--- config.mk ---
export PLATFORM = ihp-sg13g2
export DESIGN_NAME = inst_fetch_flat
export DESIGN_NICKNAME = d
export VERILOG_FILES = /design/src/rtl/inst_fetch_if.sv /design/src/rtl/inst_fetch.sv /design/src/flat_wrapper.sv
export SDC_FILE = /design/constraint.sdc
export NUM_CORES = 1
export LEC_CHECK = 0
export BUFFER_PORTS_ARGS = -buffer_cell sg13g2_buf_2
export CORE_ASPECT_RATIO = 1.75
export CORE_MARGIN = 20
export CORE_UTILIZATION = 59
export CTS_CLUSTER_DIAMETER = 120
export DETAILED_ROUTE_END_ITERATION = 8
export GPL_ROUTABILITY_DRIVEN = 1
export PLACE_DENSITY = 0.79
export REMOVE_ABC_BUFFERS = 1
export SYNTH_ARGS = -nofsm -noshare
export SYNTH_HDL_FRONTEND = slang
export SYNTH_SLANG_ARGS = --single-unit
--- constraint.sdc ---
create_clock -name clk -period 2.3 [get_ports clk]
set_clock_uncertainty 0.15 [all_clocks]
set_input_delay 0.345 -clock clk [delete_from_list [all_inputs] [get_ports clk]]
set_output_delay 0.345 -clock clk [all_outputs]
set_load 0.01 [all_outputs]
--- src/rtl/inst_fetch_if.sv ---
// Fetch-stage bundle: fetch enable, instruction-memory request/response,
// execute redirect and the decode valid/ready handshake.
interface inst_fetch_if;
  logic        fetch_en;
  logic        imem_req_valid;
  logic        imem_req_ready;
  logic [31:0] imem_req_addr;
  logic        imem_rsp_valid;
  logic [31:0] imem_rsp_data;
  logic        redirect_valid;
  logic [31:0] redirect_pc;
  logic        inst_valid;
  logic        inst_ready;
  logic [31:0] instruction;
  logic [31:0] inst_pc;

  modport master (
    input  fetch_en,
    output imem_req_valid, imem_req_addr,
    input  imem_req_ready, imem_rsp_valid, imem_rsp_data,
    input  redirect_valid, redirect_pc,
    output inst_valid, instruction, inst_pc,
    input  inst_ready
  );

  modport slave (
    output fetch_en,
    input  imem_req_valid, imem_req_addr,
    output imem_req_ready, imem_rsp_valid, imem_rsp_data,
    output redirect_valid, redirect_pc,
    input  inst_valid, instruction, inst_pc,
    output inst_ready
  );
endinterface

--- src/rtl/inst_fetch.sv ---
// Instruction fetch stage: PC, credit-limited imem requests, in-order fetch FIFO,
// redirect flush/drain. Define FETCH_STALL_CNT_EN to add the stall_count output.
module inst_fetch #(
  parameter logic [31:0] RESET_PC   = 32'h0000_0000,
  parameter int unsigned FIFO_DEPTH = 4,
  parameter int unsigned CNT_W      = 3
) (
  input logic          clk,
  input logic          rst_n,
  inst_fetch_if.master bus
`ifdef FETCH_STALL_CNT_EN
  ,
  output logic [31:0]  stall_count
`endif
);
  localparam int unsigned PTR_W = (FIFO_DEPTH > 1) ? $clog2(FIFO_DEPTH) : 1;
  localparam logic [1:0]  IDLE  = 2'd0;
  localparam logic [1:0]  FETCH = 2'd1;
  localparam logic [1:0]  DRAIN = 2'd2;
  localparam logic [31:0] NOP   = 32'h0000_0013;

  logic [1:0]       state_q, state_d;
  logic [31:0]      pc_q, pc_d;
  logic [CNT_W-1:0] out_q, out_d, drop_q, drop_d, count_q, count_d;
  logic [PTR_W-1:0] wr_q, wr_d, rd_q, rd_d, pq_wr_q, pq_wr_d, pq_rd_q, pq_rd_d;
  logic [31:0]      data_q [FIFO_DEPTH];
  logic [31:0]      data_d [FIFO_DEPTH];
  logic [31:0]      pcs_q  [FIFO_DEPTH];
  logic [31:0]      pcs_d  [FIFO_DEPTH];
  logic [31:0]      pq_q   [FIFO_DEPTH];
  logic [31:0]      pq_d   [FIFO_DEPTH];

  logic [CNT_W:0] credit_used;
  logic req_valid, acc, rsp, rsp_keep, rsp_drop, pop, push;

  always_comb begin
    credit_used = (CNT_W+1)'(count_q) + (CNT_W+1)'(out_q);
    req_valid   = (state_q == FETCH) && bus.fetch_en && (credit_used < (CNT_W+1)'(FIFO_DEPTH));
    acc         = req_valid && bus.imem_req_ready;
    rsp         = bus.imem_rsp_valid;
    rsp_drop    = rsp && (drop_q != '0);
    rsp_keep    = rsp && (drop_q == '0);
    pop         = (count_q != '0) && bus.inst_ready;
    push        = rsp_keep && !bus.redirect_valid;
  end

  always_comb begin
    state_d = state_q;
    pc_d    = pc_q;
    out_d   = out_q;
    drop_d  = drop_q;
    count_d = count_q;
    wr_d    = wr_q;
    rd_d    = rd_q;
    pq_wr_d = pq_wr_q;
    pq_rd_d = pq_rd_q;
    data_d  = data_q;
    pcs_d   = pcs_q;
    pq_d    = pq_q;
    if (bus.redirect_valid) begin
      // Everything still in flight (incl. a request accepted now) becomes drop
      // credit; a response arriving now retires one of those either way.
      pc_d    = {bus.redirect_pc[31:2], 2'b00};
      drop_d  = drop_q + out_q + CNT_W'(acc) - CNT_W'(rsp);
      out_d   = '0;
      count_d = '0;
      wr_d    = '0;
      rd_d    = '0;
      pq_wr_d = '0;
      pq_rd_d = '0;
      state_d = (drop_d != '0) ? DRAIN : FETCH;
    end else begin
      if (acc) begin
        pc_d           = pc_q + 32'd4;
        pq_d[pq_wr_q]  = pc_q;
        pq_wr_d        = pq_wr_q + PTR_W'(1);
      end
      if (push) begin
        data_d[wr_q] = bus.imem_rsp_data;
        pcs_d[wr_q]  = pq_q[pq_rd_q];
        wr_d         = wr_q + PTR_W'(1);
        pq_rd_d      = pq_rd_q + PTR_W'(1);
      end
      if (pop) rd_d = rd_q + PTR_W'(1);
      count_d = count_q + CNT_W'(push) - CNT_W'(pop);
      out_d   = out_q + CNT_W'(acc) - CNT_W'(rsp_keep);
      drop_d  = drop_q - CNT_W'(rsp_drop);
      case (state_q)
        IDLE:    if (bus.fetch_en) state_d = FETCH;
        FETCH:   if (!bus.fetch_en && out_d == '0) state_d = IDLE;
        DRAIN:   if (drop_d == '0) state_d = bus.fetch_en ? FETCH : IDLE;
        default: state_d = IDLE;
      endcase
    end
  end

  always_ff @(posedge clk or negedge rst_n) begin
    if (!rst_n) begin
      state_q <= IDLE;
      pc_q    <= RESET_PC;
      out_q   <= '0;
      drop_q  <= '0;
      count_q <= '0;
      wr_q    <= '0;
      rd_q    <= '0;
      pq_wr_q <= '0;
      pq_rd_q <= '0;
      for (int unsigned i = 0; i < FIFO_DEPTH; i++) begin
        data_q[i] <= NOP;
        pcs_q[i]  <= '0;
        pq_q[i]   <= '0;
      end
    end else begin
      state_q <= state_d;
      pc_q    <= pc_d;
      out_q   <= out_d;
      drop_q  <= drop_d;
      count_q <= count_d;
      wr_q    <= wr_d;
      rd_q    <= rd_d;
      pq_wr_q <= pq_wr_d;
      pq_rd_q <= pq_rd_d;
      data_q  <= data_d;
      pcs_q   <= pcs_d;
      pq_q    <= pq_d;
    end
  end

  assign bus.imem_req_valid = req_valid;
  assign bus.imem_req_addr  = pc_q;
  assign bus.inst_valid     = (count_q != '0);
  assign bus.instruction    = data_q[rd_q];
  assign bus.inst_pc        = pcs_q[rd_q];

  // The request credit limit makes this unreachable.
  a_no_overflow: assert property (@(posedge clk) disable iff (!rst_n)
    !(push && !pop && count_q == CNT_W'(FIFO_DEPTH)));

`ifdef FETCH_STALL_CNT_EN
  logic [31:0] stall_q, stall_d;

  always_comb begin
    stall_d = stall_q;
    if (bus.inst_ready && count_q == '0 && stall_q != '1) stall_d = stall_q + 32'd1;
  end

  always_ff @(posedge clk or negedge rst_n) begin
    if (!rst_n) stall_q <= '0;
    else        stall_q <= stall_d;
  end

  assign stall_count = stall_q;
`endif
endmodule
--- src/flat_wrapper.sv ---
// flat-port wrapper written by rule: the top's interface ports become plain ports
module inst_fetch_flat 
#(
  parameter logic [31:0] RESET_PC   = 32'h0000_0000,
  parameter int unsigned FIFO_DEPTH = 4,
  parameter int unsigned CNT_W      = 3
)
  (clk, rst_n, bus_fetch_en, bus_imem_req_valid, bus_imem_req_addr, bus_imem_req_ready, bus_imem_rsp_valid, bus_imem_rsp_data, bus_redirect_valid, bus_redirect_pc, bus_inst_valid, bus_instruction, bus_inst_pc, bus_inst_ready);
  inst_fetch_if bus_i ();
  input logic clk;
  input logic rst_n;
  input wire logic [$bits(bus_i.fetch_en)-1:0] bus_fetch_en;
  output wire logic [$bits(bus_i.imem_req_valid)-1:0] bus_imem_req_valid;
  output wire logic [$bits(bus_i.imem_req_addr)-1:0] bus_imem_req_addr;
  input wire logic [$bits(bus_i.imem_req_ready)-1:0] bus_imem_req_ready;
  input wire logic [$bits(bus_i.imem_rsp_valid)-1:0] bus_imem_rsp_valid;
  input wire logic [$bits(bus_i.imem_rsp_data)-1:0] bus_imem_rsp_data;
  input wire logic [$bits(bus_i.redirect_valid)-1:0] bus_redirect_valid;
  input wire logic [$bits(bus_i.redirect_pc)-1:0] bus_redirect_pc;
  output wire logic [$bits(bus_i.inst_valid)-1:0] bus_inst_valid;
  output wire logic [$bits(bus_i.instruction)-1:0] bus_instruction;
  output wire logic [$bits(bus_i.inst_pc)-1:0] bus_inst_pc;
  input wire logic [$bits(bus_i.inst_ready)-1:0] bus_inst_ready;
  assign bus_i.fetch_en = bus_fetch_en;
  assign bus_imem_req_valid = bus_i.imem_req_valid;
  assign bus_imem_req_addr = bus_i.imem_req_addr;
  assign bus_i.imem_req_ready = bus_imem_req_ready;
  assign bus_i.imem_rsp_valid = bus_imem_rsp_valid;
  assign bus_i.imem_rsp_data = bus_imem_rsp_data;
  assign bus_i.redirect_valid = bus_redirect_valid;
  assign bus_i.redirect_pc = bus_redirect_pc;
  assign bus_inst_valid = bus_i.inst_valid;
  assign bus_instruction = bus_i.instruction;
  assign bus_inst_pc = bus_i.inst_pc;
  assign bus_i.inst_ready = bus_inst_ready;
  inst_fetch #(.RESET_PC(RESET_PC), .FIFO_DEPTH(FIFO_DEPTH), .CNT_W(CNT_W)) u_core (.clk(clk), .rst_n(rst_n), .bus(bus_i));
endmodule
==> results of run 1 <==
-- tightest hold or removal path: stages --
cell and delay, ns:
buf_2 0.06, nand2_1 0.03, o21ai_1 0.04
-- cell usage after synthesis, types with 4 or more instances --
cell and instances:
a21o_1 7, a21oi_1 12, and2_1 10, and3_1 10, buf_1 50, buf_16 6
buf_2 33, buf_4 25, buf_8 34, dfrbpq_1 417, inv_1 12, mux2_1 363
mux4_1 92, nand2_1 63, nand2b_1 5, nand3_1 18, nand4_1 16, nor2_1 22
nor2b_1 4, nor3_1 11, nor4_1 10, o21ai_1 47, or2_1 4, xnor2_1 22
xor2_1 27
-- final cells by class --
| class | count | area share [%] |
|---|---|---|
| Multi-Input combinational cell | 760 | 32.9 |
| Clock inverter | 1 | 0.0136 |
| Sequential cell | 417 | 51.0 |
| Tie cell | 4 | 0.0725 |
| Clock buffer | 66 | 7.47 |
| Inverter | 12 | 0.163 |
| Timing Repair Buffer | 383 | 8.38 |
-- registers in the layout, indices dropped and copies added, names as in the netlist, 3 cells and up --
signal / flops
u_core.drop_q: 3
u_core.bus.imem_req_addr: 30
u_core.pcs_q: 120
u_core.pq_q: 120
u_core.out_q: 3
u_core.count_q: 3
u_core.data_q: 128
-- final timing paths --
check / startpoint / to / cells past startpoint
max reg2reg: u_core.bus.imem_req_addr[11]$_DFFE_PN0P_ / u_core.bus.imem_req_addr[19]$_DFFE_PN0P_ / 7
min in group asynchronous: rst_n / u_core.data_q[84]$_DFFE_PN0P_ / 1
min reg2reg: u_core.data_q[1]$_DFFE_PN1P_ / u_core.data_q[1]$_DFFE_PN1P_ / 2
min: bus_redirect_pc[7] / u_core.bus.imem_req_addr[7]$_DFFE_PN0P_ / 3
max in group asynchronous: rst_n / u_core.pq_q[56]$_DFFE_PN0P_ / 5
max: u_core.bus.imem_req_addr[11]$_DFFE_PN0P_ / u_core.bus.imem_req_addr[19]$_DFFE_PN0P_ / 7
-- per-layer routing --
layer	wire, um	part of all wire, %	up-vias	track usage, %
Metal2	33600	57	5362	24.6
Metal5	3	0.0051	-	0
Metal4	410	0.70	2	0
Metal1	-	-	5865	-
Metal3	24600	42	106	13.8
-- power breakdown --
group / switching (uW) / total [uW] / internal (uW)
Combinational: 1340 / 3330 / 1990
Sequential: 433 / 11700 / 11300
Clock: 2060 / 6230 / 4170
-- per-stage QoR --
stage          utilization, %  setup slack [ns]
2_1_floorplan               -             -2.93
3_3_place_gp             62.1             0.291
3_5_place_dp             62.1             0.264
4_1_cts                  67.1             0.269
5_1_grt                  67.1             0.142
6_report                 67.1             0.269
-- cells by family after synthesis --
logic type / share of synthesized area [%]
xor gates and xnor gates: 1.99
muxes: 28.2
and+or+nand+nor: 4.73
buffers and inverters: 6.09
DFF: 57.1
other: 0.0203
AOI/OAI and AO/OA: 1.90
==> flow_summary_export.csv, run 1 <==
group,metric,value,unit
outcome,status,"complete, no violations",
setup_path,crit_chain,"and4_1 > nand4_1 > nor4_2 > buf_2 > nand4_1 > xor2_1 > o21ai_1",
yosys,avgSynthCellArea,26.7,um2
cts,clock_path_buffers,3,
die,fp.dieW,226,um
run,maxCapViolCount,0,
global_routing,grt-ovfl-total,0,
die,die_y,366,um
cts,cts_buffers,62,
detailed_routing,postRouteAntennaNets,0,
cts,cts_resized,0,
hold_path,min_path_type,"in2reg",
setup_path,path_delay_family,"simple AND/OR/NAND/NOR gates",
global_routing,grt_pass1_wl,90.4,mm
cts,postCtsSetupRepairBufs,0,
detailed_routing,wl_per_cell,35.7,um
setup_path,critPathMaxStageDelay,0.39,ns
global_routing,grt_max_degree,9,
placement,dp.cells,1576,
cts,cts_tree,"done",
die,io_pins,169,
cts,htreeDepth,3,
cells_and_area,syn_to_final_growth,11.9,%
yosys,ys_warn_count,1,
yosys,ys.flop_type,"dfrbpq_1",
detailed_routing,first_iter_violations,479,
power_and_ir_drop,ir_drop,5.25,mV
placement,hpwl,44.5,mm
cells_and_area,final_area,40100,um2
cells_and_area,layout_common_cells,"417 x dfrbpq_1, 363 x mux2_1, 197 x buf_2",
yosys,yosys.area.top_type_share,57.1,%
die,tap_cells,0,
cts,clkTransAtPathRegs,0.02,ns
yosys,ys_types,38,
cells_and_area,instances_no_fill,1643,
setup_path,worstPathRequired,2.29,ns
sta,report.final.slew_viol_count,0,
global_routing,track_usage,9.30,%
sta,slew_headroom,82.8,%
setup_path,crit_path_end_kind,"register",
global_routing,grt_pass1_vias,12400,
setup_path,rrSetupSlack,0.27,ns
cells_and_area,final_common_cell,"dfrbpq_1",
cells_and_area,multi_input_area,13200,um2
sta,tightest_slew,0.431,ns
die,rows,85,
setup_path,crit_path_start_kind,"register",
yosys,syn_inst,1339,
cells_and_area,layout.nets,1711,
detailed_routing,drt_wl_total,58.6,mm
detailed_routing,drt_pass1_iterations,4,
setup_path,worstSetupPathType,"reg2reg",
die,dieArea,82700,um2
yosys,synth_area_leader_cell,"dfrbpq_1",
placement,gp_congestion,0.526,
die,start_util,60.0,%
setup_path,cp.arrival,2.02,ns
cts,ctsRootBufferMaster,"buf_16",
setup_path,crit_buf_inv,1,
placement,placed_area,37100,um2
global_routing,antenna_found_initial,0,
detailed_routing,num_vias,11300,
sta,min_period_over_period,88.3,%
setup_path,slowest_stage,"nor4_2",
sta,holdWs,0.0779,ns
yosys,ys_seq_elements,417,
sta,fin_tns_setup,0,ns
setup_path,crit_fanout,8,
placement,port_buffers,162,
detailed_routing,drc,0,
power_and_ir_drop,power.leakage,1.55,uW
cts,clock_latency,0.29,ns
cells_and_area,drive_above_1_share,17.8,%
cells_and_area,fill_cells,2491,
cts,cts_hold_buffers,0,
cells_and_area,antennaDiodeCount,0,
detailed_routing,vias_per_cell,6.90,
sta,max_freq,0.492,GHz
power_and_ir_drop,power.total,21300,uW
sta,finalCriticalPeriod,2.03,ns
sta,rsz0062_at_grt,"false",
yosys,synth.area.top_cells,"dfrbpq_1 57%, mux2_1 18%, mux4_1 9.8%, buf_8 2.2%, nand2_1 1.3%",
sta,hold_viol_final,0,
sta,drv_fanout,0,
cts,cts.sinks,417,
die,core,59700,um2
setup_path,cp_common_cell,"nand4_1",
power_and_ir_drop,powerDensity,531,nW/um2
cells_and_area,regArea,20400,um2
yosys,syn_area,35800,um2
sta,final-setup-viol-count,0,
yosys,yosysSeqAreaShare,57.1,%
No activity file was read; power rests on OpenSTA's default activity.
==> run 2, diff against run 1 <==
--- a/config.mk
+++ b/config.mk
@@ -13,6 +13,7 @@
 export DETAILED_ROUTE_END_ITERATION = 8
 export GPL_ROUTABILITY_DRIVEN = 1
 export PLACE_DENSITY = 0.79
+export RECOVER_POWER = 25
 export REMOVE_ABC_BUFFERS = 1
 export SYNTH_ARGS = -nofsm -noshare
 export SYNTH_HDL_FRONTEND = slang
==> flow_summary_export.csv, run 2 (synthesis results as in run 1) <==
group,metric,value,unit
cells_and_area,drive_above_1_share,16.9,%
power_and_ir_drop,intPower,17400,uW
placement,pre_cts_ws,0.264,ns
global_routing,track_usage,9.30,%
cells_and_area,layout.nets,1711,
placement,port_buffers,162,
cts,cts_buffers,62,
power_and_ir_drop,ir_drop,5.23,mV
sta,slew_headroom,84.3,%
cts,htreeDepth,3,
detailed_routing,num_vias,11300,
cells_and_area,largest_register,"u_core.data_q",
cts,clkTransAtPathRegs,0.02,ns
outcome,status,"complete, no violations",
die,io_pins,169,
detailed_routing,drc,0,
cells_and_area,layout_common_cells,"417 x dfrbpq_1, 363 x mux2_1, 187 x buf_2",
die,dieArea,82700,um2
sta,rsz0062_at_grt,"false",
global_routing,grt_pass1_wl,90.4,mm
placement,hpwl,44.5,mm
cts,postCtsSetupRepairBufs,0,
power_and_ir_drop,clkPwrFrac,29.3,%
detailed_routing,drt_pass1_iterations,4,
cells_and_area,fill_cells,2503,
sta,drv_fanout,0,
detailed_routing,wl_per_cell,35.6,um
cells_and_area,largestRegisters,"u_core.data_q x128, u_core.pcs_q x120, u_core.pq_q x120",
detailed_routing,drt_wl_total,58.5,mm
power_and_ir_drop,p_seq_share,55.1,%
cells_and_area,antennaDiodeCount,0,
detailed_routing,vias_per_cell,6.88,
detailed_routing,first_iter_violations,496,
setup_path,crit_path_start_kind,"register",
sta,hold_viol_final,0,
setup_path,cp.arrival,1.98,ns
power_and_ir_drop,power_frac_comb,15.6,%
die,fp.dieW,226,um
setup_path,worstSetupPathType,"reg2reg",
sta,tightest_slew,0.392,ns
power_and_ir_drop,power.leakage,1.55,uW
placement,placed_area,37100,um2
cells_and_area,final_area,40000,um2
setup_path,rrSetupSlack,0.31,ns
cells_and_area,instances_no_fill,1643,
detailed_routing,wl_metal3,24.5,mm
die,die_y,366,um
setup_path,crit_path_end_kind,"register",
power_and_ir_drop,p_sw_share,18.0,%
run,maxCapViolCount,0,
cts,cts.sinks,417,
global_routing,grt_pass1_vias,12400,
setup_path,startpoint,"u_core.bus.imem_req_addr[11]$_DFFE_PN0P_",
cts,clock_path_buffers,3,
power_and_ir_drop,netSwitchingPower,3820,uW
cells_and_area,syn_to_final_growth,11.7,%
sta,min_period_over_period,86.5,%
cts,cts_hold_buffers,0,
hold_path,min_path_type,"in2reg",
die,tap_cells,0,
cts,cts_resized,0,
global_routing,metal4_usage,0,%
cts,cts_tree,"done",
setup_path,worstPathRequired,2.29,ns
detailed_routing,postRouteAntennaNets,0,
sta,finalCriticalPeriod,1.99,ns
global_routing,use_metal2,24.6,%
cells_and_area,largest_reg_flops,128,
setup_path,r2r_start,"u_core.bus.imem_req_addr[11]$_DFFE_PN0P_",
sta,report.final.slew_viol_count,0,
hold_path,holdCritStartpoint,"bus_redirect_pc[10]",
cts,ctsRootBufferMaster,"buf_16",
die,start_util,60.0,%
placement,dp.cells,1576,
global_routing,grt-ovfl-total,0,
global_routing,metal3_usage,13.8,%
cells_and_area,final_common_cell,"dfrbpq_1",
global_routing,busiest_layer,"Metal2",
global_routing,antenna_found_initial,0,
global_routing,grt_max_degree,9,
sta,max_freq,0.503,GHz
detailed_routing,route.metal4.wl,536,um
detailed_routing,wl_metal2,33.5,mm
die,core,59700,um2
power_and_ir_drop,powerDensity,531,nW/um2
placement,gp_congestion,0.526,
sta,finalWorstSetupSlack,0.311,ns
die,rows,85,
setup_path,crit_fanout,8,
cts,clock_latency,0.29,ns
sta,final-setup-viol-count,0,
run 2: cell count changes in the layout (fill, tap and decap cells not counted):
| cell | change |
|---|---|
| buf_1 | +14 |
| buf_2 | -10 |
| buf_4 | -2 |
| buf_8 | -2 |
run 2: power groups by stage:
| stage | logic [uW] | registers (uW) | clock network, uW |
|---|---|---|---|
| after floorplan | 2330 | 11700 | 0 |
| after global placement | 3310 | 11700 | 0 |
| after detailed placement | 3360 | 11800 | 0 |
| after CTS | 3380 | 11700 | 6270 |
| after global routing | 3580 | 11800 | 6490 |
| final | 3320 | 11700 | 6220 |
run 2: final timing paths:
path / cells after the start / to
worst min register to register: 2 / u_core.data_q[1]$_DFFE_PN1P_
max in group asynchronous: 5 / u_core.bus.imem_req_addr[9]$_DFFE_PN0P_
worst min-delay path: 3 / u_core.bus.imem_req_addr[10]$_DFFE_PN0P_
worst max-delay path: 7 / u_core.bus.imem_req_addr[19]$_DFFE_PN0P_
min in group asynchronous: 1 / u_core.data_q[84]$_DFFE_PN0P_
worst max register to register: 7 / u_core.bus.imem_req_addr[19]$_DFFE_PN0P_
run 2: stage by stage:
stage	utilization [%]	total power, uW	hold slack, ns	setup TNS (ns)
after floorplan	-	14100	0.112	-493.53
after global placement	62.1	15000	0.122	0
after detailed placement	62.1	15100	0.131	0
after CTS	67.1	21400	0.0360	0
after global routing	67.0	21900	0.0260	0
final	67.0	21200	0.0792	0
run 2: layout make-up:
class / instances / area (um2) / area share, %
clock inverter: 1 / 5.44 / 0.0136
multi-input combinational: 760 / 13200 / 33.0
sequential: 417 / 20400 / 51.1
clock buffer: 66 / 2990 / 7.49
inverter: 12 / 65.3 / 0.163
tie: 4 / 29.0 / 0.0726
timing repair buffer: 383 / 3290 / 8.23
run 2: per-layer routing:
metal / part of all wire, % / vias up
Metal1: - / 5863
Metal2: 57 / 5325
Metal4: 0.92 / 2
Metal3: 42 / 107
Metal5: 0.0068 / -
run 2: worst max-delay path: stages, from the launching register on:
cell and delay [ns]:
dfrbpq_1 0.29, and4_1 0.24, nand4_1 0.21, nor4_2 0.36, buf_2 0.21, nand4_1 0.15
xor2_1 0.13, o21ai_1 0.10
==> run 3, diff against run 2 <==
==> constraint.sdc (replaced) <==
create_clock -name clk -period 2.2 [get_ports clk]
set_clock_uncertainty 0.15 [all_clocks]
set_input_delay 0.33 -clock clk [delete_from_list [all_inputs] [get_ports clk]]
set_output_delay 0.33 -clock clk [all_outputs]
set_load 0.01 [all_outputs]
==> flow_summary_export.csv, run 3 (synthesis results as in run 1) <==
group,metric,value,unit
die,core,59700,um2
sta,report.final.slew_viol_count,0,
cells_and_area,fill_cells,2446,
power_and_ir_drop,p_seq_share,55.1,%
cts,clkTransAtPathRegs,0.02,ns
die,fp.dieW,226,um
cells_and_area,regArea,20400,um2
cells_and_area,syn_to_final_growth,11.7,%
sta,tightest_slew,0.392,ns
cells_and_area,largest_register,"u_core.data_q",
setup_path,crit_fanout,8,
sta,finalWorstSetupSlack,0.268,ns
cts,postCtsSetupRepairBufs,0,
outcome,status,"complete, no violations",
power_and_ir_drop,p_sw_share,18.0,%
global_routing,grt_pass1_vias,12300,
sta,max_freq,0.517,GHz
detailed_routing,wl_per_cell,35.3,um
cells_and_area,layout.nets,1716,
die,dieArea,82700,um2
hold_path,min_path_type,"in2reg",
die,start_util,60.0,%
global_routing,grt-ovfl-total,0,
placement,hpwl,43.6,mm
setup_path,crit_path_end_kind,"output port",
setup_path,crit_path_start_kind,"register",
detailed_routing,vias_per_cell,6.90,
cts,clock_latency,0.28,ns
power_and_ir_drop,ir_drop,9.12,mV
power_and_ir_drop,powerDensity,555,nW/um2
placement,gp_congestion,0.527,
sta,hold_viol_final,0,
global_routing,grt_pass1_wl,90.0,mm
detailed_routing,first_iter_violations,503,
detailed_routing,postRouteAntennaNets,0,
sta,fin_tns_setup,0,ns
cts,cts_resized,0,
power_and_ir_drop,power_frac_comb,15.6,%
cells_and_area,final_common_cell,"dfrbpq_1",
die,tap_cells,0,
detailed_routing,drt_pass1_iterations,4,
placement,pre_cts_ws,0.170,ns
global_routing,track_usage,9.25,%
sta,final-setup-viol-count,0,
cts,cts_buffers,62,
cts,cts_hold_buffers,0,
setup_path,worstSetupPathType,"reg2out",
cells_and_area,antennaDiodeCount,0,
power_and_ir_drop,netSwitchingPower,4000,uW
sta,min_period_over_period,87.8,%
cts,cts_tree,"done",
run,maxCapViolCount,0,
cts,cts.sinks,417,
detailed_routing,drt_wl_total,58.2,mm
power_and_ir_drop,intPower,18200,uW
power_and_ir_drop,power.total,22200,uW
sta,drv_fanout,0,
die,die_y,366,um
cells_and_area,instances_no_fill,1648,
detailed_routing,num_vias,11400,
placement,port_buffers,162,
cts,ctsRootBufferMaster,"buf_16",
sta,finalCriticalPeriod,1.93,ns
cells_and_area,multi_input_area,13200,um2
cts,htreeDepth,3,
placement,dp.cells,1581,
power_and_ir_drop,clkPwrFrac,29.3,%
cts,clock_path_buffers,3,
cells_and_area,largest_reg_flops,128,
sta,slew_headroom,84.4,%
power_and_ir_drop,power.leakage,1.56,uW
setup_path,cp.arrival,1.45,ns
global_routing,grt_max_degree,9,
cells_and_area,largestRegisters,"u_core.data_q x128, u_core.pcs_q x120, u_core.pq_q x120",
cells_and_area,layout_common_cells,"417 x dfrbpq_1, 363 x mux2_1, 197 x buf_2",
cells_and_area,drive_above_1_share,17.2,%
detailed_routing,drc,0,
die,io_pins,169,
global_routing,antenna_found_initial,0,
die,rows,85,
sta,rsz0062_at_grt,"false",
setup_path,worstPathRequired,1.72,ns
-- run 3: final timing paths --
kind	startpoint	end	slack [ns]	cells after the start
max	u_core.rd_q[1]$_DFFE_PN0P_	bus_inst_pc[8]	0.27	4
min	bus_redirect_pc[7]	u_core.bus.imem_req_addr[7]$_DFFE_PN0P_	0.06	3
max reg2reg	u_core.bus.imem_req_addr[5]$_DFFE_PN0P_	u_core.bus.imem_req_addr[21]$_DFFE_PN0P_	0.35	8
min reg2reg	u_core.data_q[64]$_DFFE_PN1P_	u_core.data_q[64]$_DFFE_PN1P_	0.14	2
max in group asynchronous	rst_n	u_core.bus.imem_req_addr[31]$_DFFE_PN0P_	0.92	4
min in group asynchronous	rst_n	u_core.data_q[91]$_DFFE_PN0P_	0.37	2
-- run 3: area by class of cell --
type	instances	area share, %
clock inverters	1	0.0136
clock buffers	66	7.49
repair buffers	388	8.24
multi-input cells	760	32.9
inverters	12	0.163
tie cells	4	0.0726
flip-flops and latches	417	51.1
-- run 3: per-layer routing --
metal,track usage (%),wire (um),vias to the layer above
Metal5,0,0,-
Metal4,0.0265,887,0
Metal3,13.7,24400,148
Metal2,24.5,32900,5339
Metal1,-,-,5892
-- run 3: metrics by stage --
step	hold WS, ns	instance area, um2	utilization (%)
3_5_place_dp	0.128	37000	62.0
6_report	0.0606	40000	67.0
4_1_cts	0.0217	40000	67.0
2_1_floorplan	0.112	33700	-
5_1_grt	0.0255	40000	67.0
3_3_place_gp	0.122	37000	62.0
-- run 3: power groups by stage --
stage | Combinational, uW | Sequential, uW | Clock, uW
after floorplan | 2430 | 12300 | 0
after global placement | 3430 | 12300 | 0
after detailed placement | 3490 | 12300 | 0
after CTS | 3520 | 12200 | 6540
after global routing | 3760 | 12300 | 6790
final | 3460 | 12200 | 6510
-- run 3: worst max-delay path, stage by stage (launching register included) --
cell      delay (ns)
dfrbpq_1        0.35
buf_1           0.26
buf_1           0.26
mux4_1          0.19
buf_2           0.10
